File: config.mk
export PLATFORM = asap7
export DESIGN_NAME = demux_dispatcher
export DESIGN_NICKNAME = d
export VERILOG_FILES = /design/src/rtl/demux_dispatcher.sv
export SDC_FILE = /design/constraint.sdc
export NUM_CORES = 1
export LEC_CHECK = 0
export ABC_AREA = 1
export BUFFER_PORTS_ARGS = -buffer_cell BUFx4_ASAP7_75t_R
export CAP_MARGIN = 10
export CORE_MARGIN = 1.2
export CORE_UTILIZATION = 46
export CORNER = TC
export CTS_CLUSTER_DIAMETER = 50
export DETAILED_ROUTE_END_ITERATION = 10
export GPL_TIMING_DRIVEN = 0
export PLACE_DENSITY_LB_ADDON = 0.08
export SLEW_MARGIN = 20
export SYNTH_ARGS = -nofsm -noshare
export SYNTH_HDL_FRONTEND = slang
export SYNTH_SLANG_ARGS = --single-unit
File: constraint.sdc
# times in ps, capacitances in fF
create_clock -name clk -period 230 [get_ports clk]
set_clock_uncertainty 10 [all_clocks]
set_input_delay 0 -clock clk [delete_from_list [all_inputs] [get_ports clk]]
set_output_delay 0 -clock clk [all_outputs]
set_load 2 [all_outputs]
File: src/rtl/demux_dispatcher.sv
// demux_dispatcher: one-entry registered dispatch stage feeding a 4-way demux.
// A word accepted from the source is held and presented to exactly one of four
// consumers, chosen round-robin (mode=0) or by in_dest (mode=1).
// Optional per-channel delivery counters are built when DISPATCH_STATS_EN is defined.
module demux_dispatcher #(
  parameter int unsigned N = 32
`ifdef DISPATCH_STATS_EN
  , parameter int unsigned CNT_W = 16
`endif
) (
  input  logic         clk,
  input  logic         rst_n,
  input  logic         mode,
  input  logic [N-1:0] in_data,
  input  logic [1:0]   in_dest,
  input  logic         in_valid,
  output logic         in_ready,
  output logic [1:0]   dmx_c,
  output logic [N-1:0] dmx_in,
  output logic [3:0]   out_valid,
  input  logic [3:0]   out_ready,
  output logic         busy
`ifdef DISPATCH_STATS_EN
  , input  logic             stats_clr,
  output logic [CNT_W-1:0] cnt0,
  output logic [CNT_W-1:0] cnt1,
  output logic [CNT_W-1:0] cnt2,
  output logic [CNT_W-1:0] cnt3
`endif
);

  typedef enum logic {EMPTY = 1'b0, HOLD = 1'b1} state_t;

  state_t     state;
  logic [1:0] rr_ptr;
  logic [1:0] dest;
  logic       accept;
  logic       deliver;

  // Handshake decode; in_ready depends only on state and the selected consumer ready
  assign busy     = (state == HOLD);
  assign deliver  = busy & out_ready[dmx_c];
  assign in_ready = ~busy | out_ready[dmx_c];
  assign accept   = in_valid & in_ready;
  assign dest     = mode ? in_dest : rr_ptr;

  // Dispatch FSM: accept (possibly together with a delivery) loads the stage, a bare delivery empties it
  always_ff @(posedge clk or negedge rst_n) begin
    if (!rst_n) begin
      state     <= EMPTY;
      dmx_c     <= 2'b00;
      dmx_in    <= '0;
      out_valid <= 4'b0000;
      rr_ptr    <= 2'b00;
    end else begin
      case (state)
        EMPTY, HOLD: begin
          if (accept) begin
            state     <= HOLD;
            dmx_c     <= dest;
            dmx_in    <= in_data;
            out_valid <= 4'b0001 << dest;
            if (!mode) rr_ptr <= rr_ptr + 2'd1;
          end else if (deliver) begin
            state     <= EMPTY;
            dmx_in    <= '0;
            out_valid <= 4'b0000;
          end
        end
        default: state <= EMPTY;
      endcase
    end
  end

`ifdef DISPATCH_STATS_EN
  logic [CNT_W-1:0] cnt_q [4];

  // Saturating per-channel delivery counters; clear wins over an increment
  always_ff @(posedge clk or negedge rst_n) begin
    if (!rst_n) begin
      for (int i = 0; i < 4; i++) cnt_q[i] <= '0;
    end else if (stats_clr) begin
      for (int i = 0; i < 4; i++) cnt_q[i] <= '0;
    end else if (deliver && (cnt_q[dmx_c] != {CNT_W{1'b1}})) begin
      cnt_q[dmx_c] <= cnt_q[dmx_c] + CNT_W'(1);
    end
  end

  assign cnt0 = cnt_q[0];
  assign cnt1 = cnt_q[1];
  assign cnt2 = cnt_q[2];
  assign cnt3 = cnt_q[3];
`endif

endmodule

# ---- Yosys cells after proc, flatten, opt, wreduce, memory -nomap -nowiden
# Index checks and enable logic that the tools add are counted.
dict set report word_totals {
  word_cells 24
  out_inout_bits 40
  regBits 41
  inputBits 42
}
dict set report op_classes {
  order_cmp 1
  shift 1
  bitwise 5
  addsub 1
  muxes 9
  reduce_logical 2
}
# op n
set op_table {}
lappend op_table {{2-to-1 mux 32 bit} 2}
lappend op_table {{2-to-1 mux 4 bit} 2}
lappend op_table {{<< shifter 1 x 2 -> 4 bit (first input constant)} 1}
lappend op_table {{< comparator 2 x 3 -> 1 bit (second input constant)} 1}
lappend op_table {{2-to-1 mux 1 bit} 3}
lappend op_table {{adder 2 x 1 -> 2 bit (second input constant)} 1}
lappend op_table {{bitwise AND 1 bit} 2}
lappend op_table {{binary-select mux 1 bit (select 2 bit)} 1}
lappend op_table {{2-to-1 mux 2 bit} 1}
lappend op_table {{inverter 1 bit} 2}
lappend op_table {{AND reduction 2 bit} 1}
lappend op_table {{nonzero test 2 bit} 1}
lappend op_table {{OR 1 bit} 1}

# ---- Longest topological paths before layout
# Gate-level depths: netlist (run 1).
dict set report logic_depth {
  word_depth 5
  depth_mapped 8
  depth_no_buf 7
}

# ---- Worst setup path before layout (run 1)
# No wires, ideal clock.
dict set report synth_path {
  path_type {register to register}
  from {reg dmx_c[0]}
  to {reg dmx_in[23]}
  setup_ps 28.3
  slack_ps -32.8
  arrival_ps 224.5
  n_path_buf 1
  path_stages_with_launch 8
  period_less_slack_ps 262.8
  required_ps 191.7
  path_cell_list {DFFASRHQNx1 INVx5 OAI21x1 NOR2x1 OAI21x1 NAND2x2 BUFx12f OAI22x1}
}
dict set report synth_between {
  elab_chain_cells 5
  elab_cells_between_ends 7
  cone_classes {3 x mux; 3 x bitwise; 1 x reduce/logical}
}
# item line_no
set synth_rtl {}
lappend synth_rtl {{start, declared} 18} ;# output logic [1:0] dmx_c,
lappend synth_rtl {{start signal, assigned} 60} ;# dmx_c <= dest;
lappend synth_rtl {{binary-select mux 1 bit (select 2 bit) *} {42, 43}}
lappend synth_rtl {{2-to-1 mux 1 bit (implied by the code) *} {42, 43}}
lappend synth_rtl {{OR 1 bit} 43} ;# assign in_ready = ~busy | out_ready[dmx_c];
lappend synth_rtl {{bitwise AND 1 bit} 44} ;# assign accept = in_valid & in_ready;
lappend synth_rtl {{2-to-1 mux 32 bit or nonzero test 2 bit (tied branches)} n/a}
lappend synth_rtl {{end signal, assigned} 61} ;# dmx_in <= in_data;
lappend synth_rtl {{end, declared} 19} ;# output logic [N-1:0] dmx_in,
# Every way passes the cells marked *; elsewhere a longest branch is shown, timed or not. The select of a mux whose other input is x is not followed.
# A chain may end at the register's enable or synchronous reset.

# ---- Final worst setup path (run 1)
dict set report layout_path {
  from {reg dmx_c[0]}
  to {reg dmx_in[6]}
}
# The elaborated chain is that of the path after synthesis.

==> impl_results.rst, run 1 <==
.. list-table::
   :header-rows: 1

   * - Metric
     - Value
   * - Outcome
     - complete, but fails checks
   * - Violated checks
     - negative hold slack, negative setup slack
   * - Die width
     - 10.4 microns
   * - TritonCTS Sinks
     - 41
   * - CORE AREA
     - 62.2 sq um
   * - Height of the die
     - 10.4 microns
   * - Gate Count Post-Synth
     - 201
   * - Final slew viol count
     - 0
   * - Number of buffer and inverter stages on the critical path
     - 2
   * - Critical path, cell by cell
     - BUFx6f -> OAI21x1 -> NOR2x2 -> OAI21x1 -> NAND2x2 -> BUFx12f -> OAI22x1
   * - Synth cell types
     - 18
   * - Hold crit path type
     - primary input to async pin
   * - Power density cells
     - 24800 nW/um^2
   * - Simple-Gate Fraction of Synth Area
     - 6.81%
   * - Buffer levels on the longest clock path
     - 2
   * - Total clock buffers created by CTS
     - 5
   * - Leakage power
     - 0.0380 uW
   * - Area of the mapped netlist
     - 29.3 sq um
   * - Global-route wire length before repair
     - 1.16 mm
   * - Residual antenna-violating net count after detailed routing
     - 0
   * - Area share of the largest cell type after synthesis
     - 53.0%
   * - Register-to-Register Path Depth
     - 7
   * - Number of global-route vias before repair
     - 2554
   * - Vias after detailed routing
     - 2589
   * - Worst path top cell family by delay
     - flip-flops
   * - DP HPWL
     - 449 microns
   * - Routed WL
     - 689 microns
   * - Syn. warnings
     - 1
   * - Synth Area per Inst
     - 0.146 sq um
   * - Fraction of final layout cells sized beyond drive strength 1
     - 50.2%
   * - Worst slew margin relative to its limit
     - 40.5%
   * - Non-Filler Instances
     - 504
   * - Logic gate share of total power
     - 59.1%
   * - Register bit count reported by yosys
     - 41
   * - CTS clk-pin slew, worst paths
     - 36 ps
   * - Cell accounting for the most synthesized area
     - DFFASRHQNx1_ASAP7_75t_R
   * - Total congestion overflow after global routing
     - 0
   * - Crit path launch type
     - flop
   * - Shortest period the worst path allows
     - 251 ps
   * - Max incr delay on CP
     - 66 ps
   * - Rows
     - 29
   * - Max Cap Viol
     - 0
   * - Launch point of the worst reg-to-reg path
     - dmx_c[0]
   * - Clock Latency Late Sink
     - 53 ps
   * - Data arrival time of the critical path
     - 275 ps
   * - CP Capture Type
     - flop
   * - Effective utilization at floorplan
     - 47.2%
   * - Top cell by count, worst path
     - OAI21x1_ASAP7_75t_R
   * - Critical-path cell with the highest stage delay
     - DFFASRHQNx1_ASAP7_75t_R
   * - Residual DRC count
     - 0
   * - Worst flop-to-flop path endpoint
     - dmx_in[6]
   * - CTS tree
     - done
   * - Worst reg-to-reg setup slack
     - -21 ps
   * - Final-stage net count
     - 489
   * - Proportion of total power due to net switching
     - 39.8%
   * - Final worst setup slack
     - -20.8 ps
   * - Internal
     - 766 uW
   * - Wire per inst
     - 1.37 microns
   * - Most common library cell in the layout ignoring fill and taps
     - BUFx2_ASAP7_75t_R
   * - Boundary Pins
     - 82
   * - Mean number of vias per cell
     - 5.14
   * - Max H-tree Level
     - 2
   * - Fmax
     - 3990 MHz
   * - Xor and xnor area share after synthesis
     - 0%
   * - Commonest cells after routing, fill and taps aside
     - BUFx2_ASAP7_75t_R, BUFx4_ASAP7_75t_R, INVx1_ASAP7_75t_R, DFFASRHQNx1_ASAP7_75t_R, TIEHIx1_ASAP7_75t_R
   * - Worst path required time
     - 254 ps
   * - Sequential fraction of the synthesis area
     - 53.0%
   * - Hold_ws
     - -2.15 ps
   * - Drt first pass iters
     - 2
   * - Clock group share of total power
     - 8.2%
   * - Reported net switching power
     - 505 uW
   * - Hold violation count in the final report
     - 3
   * - Ant diodes
     - 0
   * - Portion of total power attributed to sequential cells
     - 32.7%
   * - Leading cell types by total area after synthesis
     - DFFASRHQNx1_ASAP7_75t_R, OAI22x1_ASAP7_75t_R, INVx1_ASAP7_75t_R, OAI21x1_ASAP7_75t_R, NAND2x1_ASAP7_75t_R
   * - RD Place Congestion
     - 0.531
   * - Highest net fanout along the worst path
     - 10
   * - Cell Count Post-Placement
     - 380
   * - Adder-cell share of the synthesized area
     - 0%
   * - Port bufs
     - 81
   * - RSZ-0062 raised after global routing
     - yes
   * - Dominant combinational cell family by area after synthesis
     - compound AO/OA/AOI/OAI gates
   * - Total of endpoints with negative setup slack in the final report
     - 41
   * - GRT Resource Usage Total
     - 8.18%
   * - Initial DRC Count
     - 60
   * - Total Power
     - 1270 uW
   * - Die area
     - 108 sq um
   * - Cell chosen for the clock root
     - BUFx2_ASAP7_75t_R
   * - Worst voltage drop across the vdd grid
     - 7.55 mV
   * - Post-synthesis compound-gate area fraction
     - 23.4%
   * - Final worst path period share
     - 109%
   * - Pin count of the biggest net entering global routing
     - 42
   * - Category of the most critical setup path
     - flop to flop
   * - Layout-stage area growth over the synthesis result
     - 74.9%
   * - Slew @ Worst Pin
     - 190 ps
[state kept, by name (all words and copies together), names as in the netlist]
name	count
rr_ptr	2
out_valid	4
dmx_in	32
dmx_c	2
busy	1
[worst min-delay path: stages]
cell               delay, ps
BUFx2_ASAP7_75t_R         13
BUFx4_ASAP7_75t_R         21
BUFx2_ASAP7_75t_R         72
[per-stage QoR]
stage	setup WS (ps)	TNS [ps]	area [sq um]	util, %
floorplan	-30.4	-994	31.4	-
global placement	-40.9	-1368	41.4	66.5
detailed placement	-40.4	-1339	41.4	66.5
CTS	-20.4	-735	50.4	81.1
global route	-28.9	-1080	51.3	82.5
finish	-20.8	-696	51.3	82.5
[Yosys cell counts]
cell                      n
INVx2_ASAP7_75t_R         1
DFFASRHQNx1_ASAP7_75t_R  41
BUFx12f_ASAP7_75t_R       3
AO21x1_ASAP7_75t_R        1
TIEHIx1_ASAP7_75t_R       1
NAND2x2_ASAP7_75t_R       1
BUFx3_ASAP7_75t_R         4
AOI21x1_ASAP7_75t_R       4
OAI22x1_ASAP7_75t_R      36
OAI21x1_ASAP7_75t_R       9
NAND3x1_ASAP7_75t_R       1
NAND2x1_ASAP7_75t_R      11
NOR2x2_ASAP7_75t_R        2
INVx5_ASAP7_75t_R         1
INVx3_ASAP7_75t_R         1
NOR2x1_ASAP7_75t_R        5
BUFx4f_ASAP7_75t_R        1
INVx1_ASAP7_75t_R        78
[logic make-up after synthesis]
group                  after synthesis
other                                1
AOI/OAI and AO/OA                   50
buffers and inverters               89
DFF                                 41
and+or+nand+nor                     20
[cell type report]
| cell class | count | area (sq um) |
|---|---|---|
| tap | 58 | 1.69 |
| fill | 278 | 10.9 |
| sequential | 41 | 15.5 |
| clock buffer | 6 | 0.569 |
| multi-input combinational | 70 | 9.08 |
| buffer | 8 | 1.75 |
| inverter | 81 | 3.66 |
| tie | 41 | 1.79 |
| timing repair buffer | 199 | 17.2 |
[worst max-delay path by stage]
stage	startpoint	endpoint	cells past startpoint	slack, ps
detailed placement	dmx_c[0]	dmx_in[14]	6	-40
floorplan	dmx_c[0]	dmx_in[13]	7	-30
finish	dmx_c[0]	dmx_in[6]	7	-21
global route	dmx_c[0]	dmx_in[18]	7	-29
CTS	dmx_c[0]	dmx_in[31]	7	-20
global placement	dmx_c[0]	dmx_in[15]	7	-41
[metal layers]
layer  routed length, microns  GRT usage (%)  part of all wire, %
M2                        241           16.6                   35
M3                        357           17.3                   52
M4                         47           2.66                  6.8
M5                         43           3.15                  6.2
M6                          0              0                    0
M7                          0              0                    0
[power by group through the flow]
stage          Clock [uW]  Combinational [uW]  Sequential [uW]
5_1_grt               110                 788              422
4_1_cts               105                 731              415
6_report              104                 752              415
3_5_place_dp            0                 649              429
3_3_place_gp            0                 645              426
2_1_floorplan           0                 429              420
[what timing repair did]
action,CTS,global route
gates resized for setup,8,3
endpoints found under the hold margin,82,8
setup endpoints to repair,41,41
gates cloned,0,1
pin swaps,4,2
setup buffers,8,2
hold buffers,101,6
Power figures use the tool's default switching activity.
==> inputs of run 2 (changes only) <==
CORE_UTILIZATION = 30   (was 46)
==> run 2 against run 1 <==
The run still ends with negative hold slack, negative setup slack unresolved. Design area grew 2.2%. Total power grew 0.88%. Register-to-register slack is essentially flat. Global-route usage shrank 2.4 points. Largest power group unchanged.
==> impl_results.rst, run 2 (same netlist as run 1, synthesis figures left out) <==
.. list-table::
   :header-rows: 1

   * - Metric
     - Value
   * - Die width
     - 12.3 microns
   * - Pin count of the biggest net entering global routing
     - 42
   * - Launch point of the worst reg-to-reg path
     - dmx_c[0]
   * - Critical-path cell with the highest stage delay
     - DFFASRHQNx1_ASAP7_75t_R
   * - Final worst setup slack
     - -19.4 ps
   * - Boundary Pins
     - 82
   * - Hold crit path type
     - primary input to async pin
   * - Worst path required time
     - 254 ps
   * - Port bufs
     - 81
   * - Data arrival time of the critical path
     - 274 ps
   * - CORE AREA
     - 95.5 sq um
   * - Effective utilization at floorplan
     - 30.7%
   * - Register containing the most flip-flops in the final layout
     - dmx_in
   * - Commonest cells after routing, fill and taps aside
     - BUFx2_ASAP7_75t_R, BUFx4_ASAP7_75t_R, INVx1_ASAP7_75t_R, DFFASRHQNx1_ASAP7_75t_R, TIEHIx1_ASAP7_75t_R
   * - Initial DRC Count
     - 57
   * - Post-Place Cell Area
     - 41.8 sq um
   * - Max H-tree Level
     - 2
   * - Height of the die
     - 12.3 microns
   * - Max Cap Viol
     - 0
   * - Residual DRC count
     - 0
   * - Clock Latency Late Sink
     - 53 ps
   * - Die area
     - 151 sq um
   * - M4 wirelength from detailed routing
     - 45 microns
   * - RD Place Congestion
     - 0.516
   * - CTS clk-pin slew, worst paths
     - 40 ps
   * - Vias after detailed routing
     - 2618
   * - Mean number of vias per cell
     - 4.97
   * - Routed WL
     - 691 microns
   * - Outcome
     - complete, but fails checks
   * - Worst path top cell family by delay
     - flip-flops
   * - Hold_ws
     - -0.308 ps
   * - Final slew viol count
     - 0
   * - Drt first pass iters
     - 3
   * - Total clock buffers created by CTS
     - 5
   * - Buffer levels on the longest clock path
     - 2
   * - RSZ-0062 raised after global routing
     - yes
   * - Source of the critical timing path
     - dmx_c[0]
   * - Number of global-route vias before repair
     - 2618
   * - CP Capture Type
     - flop
   * - Slew @ Worst Pin
     - 193 ps
   * - Most common library cell in the layout ignoring fill and taps
     - BUFx2_ASAP7_75t_R
   * - Crit path launch type
     - flop
   * - Total Power
     - 1280 uW
   * - Residual antenna-violating net count after detailed routing
     - 0
   * - Critical path, cell by cell
     - BUFx6f -> OAI21x1 -> NOR2x2 -> OAI21x1 -> NAND2x2 -> BUFx12f -> OAI22x1
   * - Rows
     - 36
   * - GRT Resource Usage Total
     - 5.74%
   * - Hold violation count in the final report
     - 1
   * - Worst voltage drop across the vdd grid
     - 5.78 mV
   * - Total of endpoints with negative setup slack in the final report
     - 42
   * - Worst slew margin relative to its limit
     - 39.7%
   * - M2 WL
     - 277 microns
   * - Global-route wire length before repair
     - 1.13 mm
   * - Layout-stage area growth over the synthesis result
     - 78.8%
   * - Violated checks
     - negative hold slack, negative setup slack
   * - Worst Setup Slack post-DPL
     - -43.6 ps
   * - DP HPWL
     - 475 microns
   * - Ant diodes
     - 0
   * - Category of the most critical setup path
     - flop to flop
   * - Post-route setup TNS
     - -641 ps
   * - Wire per inst
     - 1.31 microns
   * - Power density cells
     - 24400 nW/um^2
   * - Shortest period the worst path allows
     - 249 ps
   * - Max incr delay on CP
     - 66 ps
   * - TritonCTS Sinks
     - 41
   * - Leakage power
     - 0.0387 uW
   * - Largest registers ranked by flip-flop count
     - dmx_in (32), out_valid (4)
   * - CTS tree
     - done
   * - Final worst path period share
     - 108%
   * - Top cell by count, worst path
     - OAI21x1_ASAP7_75t_R
   * - Detailed-routed wire length on M3
     - 328 microns
   * - Highest net fanout along the worst path
     - 10
   * - Total congestion overflow after global routing
     - 0
   * - Fmax
     - 4010 MHz
   * - Number of flip-flops under the largest register name
     - 32
   * - Final-stage net count
     - 496
   * - Cell chosen for the clock root
     - BUFx2_ASAP7_75t_R
   * - Design Area, Final
     - 52.4 sq um
   * - Fraction of final layout cells sized beyond drive strength 1
     - 51.2%
   * - Number of buffer and inverter stages on the critical path
     - 2
run 2: cell count changes in the layout (fill, tap and decap cells not counted), sizes merged:
| cell | change |
|---|---|
| BUF | +8 |
| INV | +1 |
run 2: worst reg2reg max path, stage by stage, from the launching register on:
cell	delay, ps
DFFASRHQNx1_ASAP7_75t_R	66
BUFx6f_ASAP7_75t_R	26
OAI21x1_ASAP7_75t_R	20
NOR2x2_ASAP7_75t_R	18
OAI21x1_ASAP7_75t_R	20
NAND2x2_ASAP7_75t_R	24
BUFx12f_ASAP7_75t_R	30
OAI22x1_ASAP7_75t_R	17
run 2: final cells by class:
type,instances,area [sq um]
Clock buffer,7,0.612
Buffer,8,1.75
Fill cell,583,43.1
Sequential cell,41,15.5
Tie cell,41,1.79
Inverter,81,3.66
Tap cell,72,2.10
Timing Repair Buffer,206,17.8
Clock inverter,1,0.0729
Multi-Input combinational cell,70,9.08
run 2: where the power goes:
part | leakage, uW | switching [uW] | total, uW | internal (uW)
combinational | 0.0311 | 363 | 757 | 395
sequential | 0.00683 | 78.0 | 413 | 335
clock | 0.000725 | 69.1 | 112 | 42.8
run 2: metal layers:
metal	GRT usage, %	vias up	part of all wire (%)
M2	12.1	1390	40
M5	2.24	0	5.6
M7	0	-	0
M6	0	0	0
M1	-	1064	-
M4	2.20	45	6.5
M3	11.6	119	47
run 2: per-stage QoR:
step	hold WS [ps]	instances	util, %
final	-0.308	527	54.9
after global routing	0.211	527	54.9
after CTS	-31.3	512	53.6
after detailed placement	15.1	394	43.7
after global placement	15.0	394	43.7
after floorplan	-31.2	241	-
run 2: repair_timing:
item / 4_1_cts / 5_1_grt
hold buffers: 101 / 14
hold endpoints to repair: 82 / 17
setup buffers: 8 / 1
pin swaps: 4 / 3
resized for setup: 13 / 2
endpoints found under the setup margin: 41 / 42
gates cloned: 1 / 0
run 2: path summary, 6_finish.rpt:
check                             endpoint  slack (ps)  cells past startpoint
worst min register to register  dmx_in[21]          43                      1
worst max register to register   dmx_in[0]         -19                      7
worst min-delay path            dmx_in[10]        -0.3                      3
min in group clk                dmx_in[19]           1                      6
max in group asynchronous        dmx_in[0]         164                      3
worst max-delay path             dmx_in[0]         -19                      7
==> inputs of run 3 (changes only) <==
CTS_BUF_LIST = BUFx4_ASAP7_75t_R   (was unset)
clock period = 301 ps   (was 230 ps; I/O delays follow)
==> run 3 against run 2 <==
Routed wire length fell by 4.1%. Sequential cell count did not move. Final cell count fell by 3.4%. Via count fell by 4.5%. Worst setup slack improved by 44 ps. Non-clock buffer count fell by 17. The run now ends clean. Global-route usage fell by 0.094 points. Critical endpoint is now dmx_in[26]. Total power fell by 29%. First-iteration DRC count fell by 54%. Clock power fell by 22%.
==> impl_results.rst, run 3 (same netlist as run 1, synthesis figures left out) <==
.. list-table::
   :header-rows: 1

   * - Metric
     - Value
   * - Outcome
     - finished clean
   * - Setup repair bufs after CTS
     - 0
   * - Final-stage net count
     - 479
   * - Worst reg-to-reg setup slack
     - 25 ps
   * - Final worst setup slack
     - 25.1 ps
   * - Crit path launch type
     - flop
   * - GRT Resource Usage Total
     - 5.65%
   * - Highest net fanout along the worst path
     - 10
   * - CORE AREA
     - 95.5 sq um
   * - Worst slew margin relative to its limit
     - 41.1%
   * - Launch point of the worst reg-to-reg path
     - dmx_c[0]
   * - Data arrival time of the critical path
     - 303 ps
   * - Top cell by count, worst path
     - OAI21x1_ASAP7_75t_R
   * - Worst Setup Slack post-DPL
     - 24.2 ps
   * - Pin count of the biggest net entering global routing
     - 42
   * - Most common library cell in the layout ignoring fill and taps
     - BUFx2_ASAP7_75t_R
   * - Total of endpoints with negative setup slack in the final report
     - 0
   * - RSZ-0062 raised after global routing
     - no
   * - Total clock buffers created by CTS
     - 5
   * - Number of flip-flops under the largest register name
     - 32
   * - Power density cells
     - 18300 nW/um^2
   * - Rows
     - 36
   * - CP Capture Type
     - flop
   * - Worst flop-to-flop path endpoint
     - dmx_in[26]
   * - Category of the most critical setup path
     - flop to flop
   * - Effective utilization at floorplan
     - 30.7%
   * - Slew @ Worst Pin
     - 189 ps
   * - Fraction of final layout cells sized beyond drive strength 1
     - 48.1%
   * - Critical-path cell with the highest stage delay
     - DFFASRHQNx1_ASAP7_75t_R
   * - Max Cap Viol
     - 0
   * - Register containing the most flip-flops in the final layout
     - dmx_in
   * - Port bufs
     - 81
   * - Layout-stage area growth over the synthesis result
     - 70.4%
   * - Commonest cells after routing, fill and taps aside
     - BUFx2_ASAP7_75t_R, BUFx4_ASAP7_75t_R, INVx1_ASAP7_75t_R, DFFASRHQNx1_ASAP7_75t_R, TIEHIx1_ASAP7_75t_R
   * - Boundary Pins
     - 82
   * - Residual antenna-violating net count after detailed routing
     - 0
   * - Number of buffer and inverter stages on the critical path
     - 1
   * - Die area
     - 151 sq um
   * - Critical path, cell by cell
     - OAI21x1 -> NOR2x2 -> OAI21x1 -> NAND2x2 -> BUFx12f -> OAI22x1
   * - Cell chosen for the clock root
     - BUFx4_ASAP7_75t_R
   * - Worst path top cell family by delay
     - flip-flops
   * - Number of global-route vias before repair
     - 2513
   * - Max H-tree Level
     - 2
   * - Final worst path period share
     - 91.7%
   * - Register-to-Register Path Depth
     - 6
   * - Initial DRC Count
     - 26
   * - Drt first pass iters
     - 2
   * - Wire per inst
     - 1.30 microns
   * - Ant diodes
     - 0
   * - Non-Filler Instances
     - 509
   * - CTS clk-pin slew, worst paths
     - 23 ps
   * - Cell Count Post-Placement
     - 394
   * - CTS tree
     - done
   * - Shortest period the worst path allows
     - 276 ps
   * - Post-route setup TNS
     - 0 ps
   * - Leakage power
     - 0.0353 uW
   * - Clock Latency Late Sink
     - 56 ps
   * - Final slew viol count
     - 0
   * - DP HPWL
     - 464 microns
   * - Hold crit path type
     - primary input to async pin
   * - Worst voltage drop across the vdd grid
     - 4.10 mV
   * - Vias after detailed routing
     - 2501
   * - Global-route wire length before repair
     - 1.11 mm
   * - Routed WL
     - 663 microns
   * - Mean number of vias per cell
     - 4.91
   * - Die width
     - 12.3 microns
   * - Hold violation count in the final report
     - 0
   * - Max incr delay on CP
     - 89 ps
   * - Worst path required time
     - 328 ps
   * - TritonCTS Sinks
     - 41
   * - Residual DRC count
     - 0
   * - Source of the critical timing path
     - dmx_c[0]
   * - Height of the die
     - 12.3 microns
   * - Total congestion overflow after global routing
     - 0
   * - Buffer levels on the longest clock path
     - 2
   * - Fmax
     - 3620 MHz
   * - RD Place Congestion
     - 0.490
   * - Largest registers ranked by flip-flop count
     - dmx_in (32), out_valid (4)
==> run 3: cell types whose count changed in the layout (fill, tap and decap cells not counted), moves of 2 or more <==
| cell | change |
|---|---|
| BUFx4f_ASAP7_75t_R | -2 |
| NOR2x2_ASAP7_75t_R | -2 |
| NAND2x2_ASAP7_75t_R | -2 |
| BUFx12f_ASAP7_75t_R | -2 |
| BUFx4_ASAP7_75t_R | +7 |
| NAND2x1_ASAP7_75t_R | +2 |
| BUFx6f_ASAP7_75t_R | -7 |
| BUFx2_ASAP7_75t_R | -13 |
| NOR2x1_ASAP7_75t_R | +2 |
==> run 3: layout make-up <==
class / instances / area [sq um]
buffer: 8 / 1.25
clock buffer: 6 / 0.612
clock inverter: 1 / 0.0583
fill: 562 / 45.5
inverter: 81 / 3.65
multi-input combinational: 70 / 8.85
sequential: 41 / 15.5
tap: 72 / 2.10
tie: 41 / 1.79
timing repair buffer: 189 / 16.1
==> run 3: worst register-to-register path, stage delays in order, from the launching register on <==
cell                     delay, ps
DFFASRHQNx1_ASAP7_75t_R         89
OAI21x1_ASAP7_75t_R             33
NOR2x2_ASAP7_75t_R              20
OAI21x1_ASAP7_75t_R             21
NAND2x2_ASAP7_75t_R             34
BUFx12f_ASAP7_75t_R             35
OAI22x1_ASAP7_75t_R             16
==> run 3: metrics by stage <==
step | hold slack [ps] | utilization (%) | power [uW] | area (sq um)
3_3_place_gp | 14.5 | 43.4 | 814 | 41.5
5_1_grt | 3.64 | 52.3 | 958 | 50.0
6_report | 0.795 | 52.3 | 915 | 50.0
4_1_cts | -30.2 | 51.9 | 926 | 49.6
3_5_place_dp | 14.4 | 43.4 | 816 | 41.5
2_1_floorplan | -31.2 | - | 638 | 31.1
==> run 3: metal layers <==
metal / vias up / track usage [%] / routed length [microns]
M4: 49 / 1.80 / 47
M7: - / 0 / 0
M2: 1304 / 11.7 / 245
M5: 0 / 2.54 / 46
M6: 0 / 0 / 0
M1: 1029 / - / -
M3: 119 / 11.6 / 323
==> run 3: timing repair <==
item,CTS,global route
endpoints found under the hold margin,82,8
gates resized for setup,0,0
hold buffers,102,6
==> run 3: power breakdown <==
group | total [uW] | internal [uW] | switching [uW]
registers | 321 | 257 | 64.0
logic | 507 | 252 | 255
clock network | 87.1 | 36.9 | 50.2
==> run 3: worst max-delay path by stage <==
stage                            end  slack [ps]  cells past startpoint
after floorplan           dmx_in[23]          38                      7
after global placement     dmx_in[4]          23                      6
after detailed placement   dmx_in[5]          24                      6
after CTS                  dmx_in[5]          22                      6
after global routing       dmx_in[4]          11                      6
final                     dmx_in[26]          25                      6
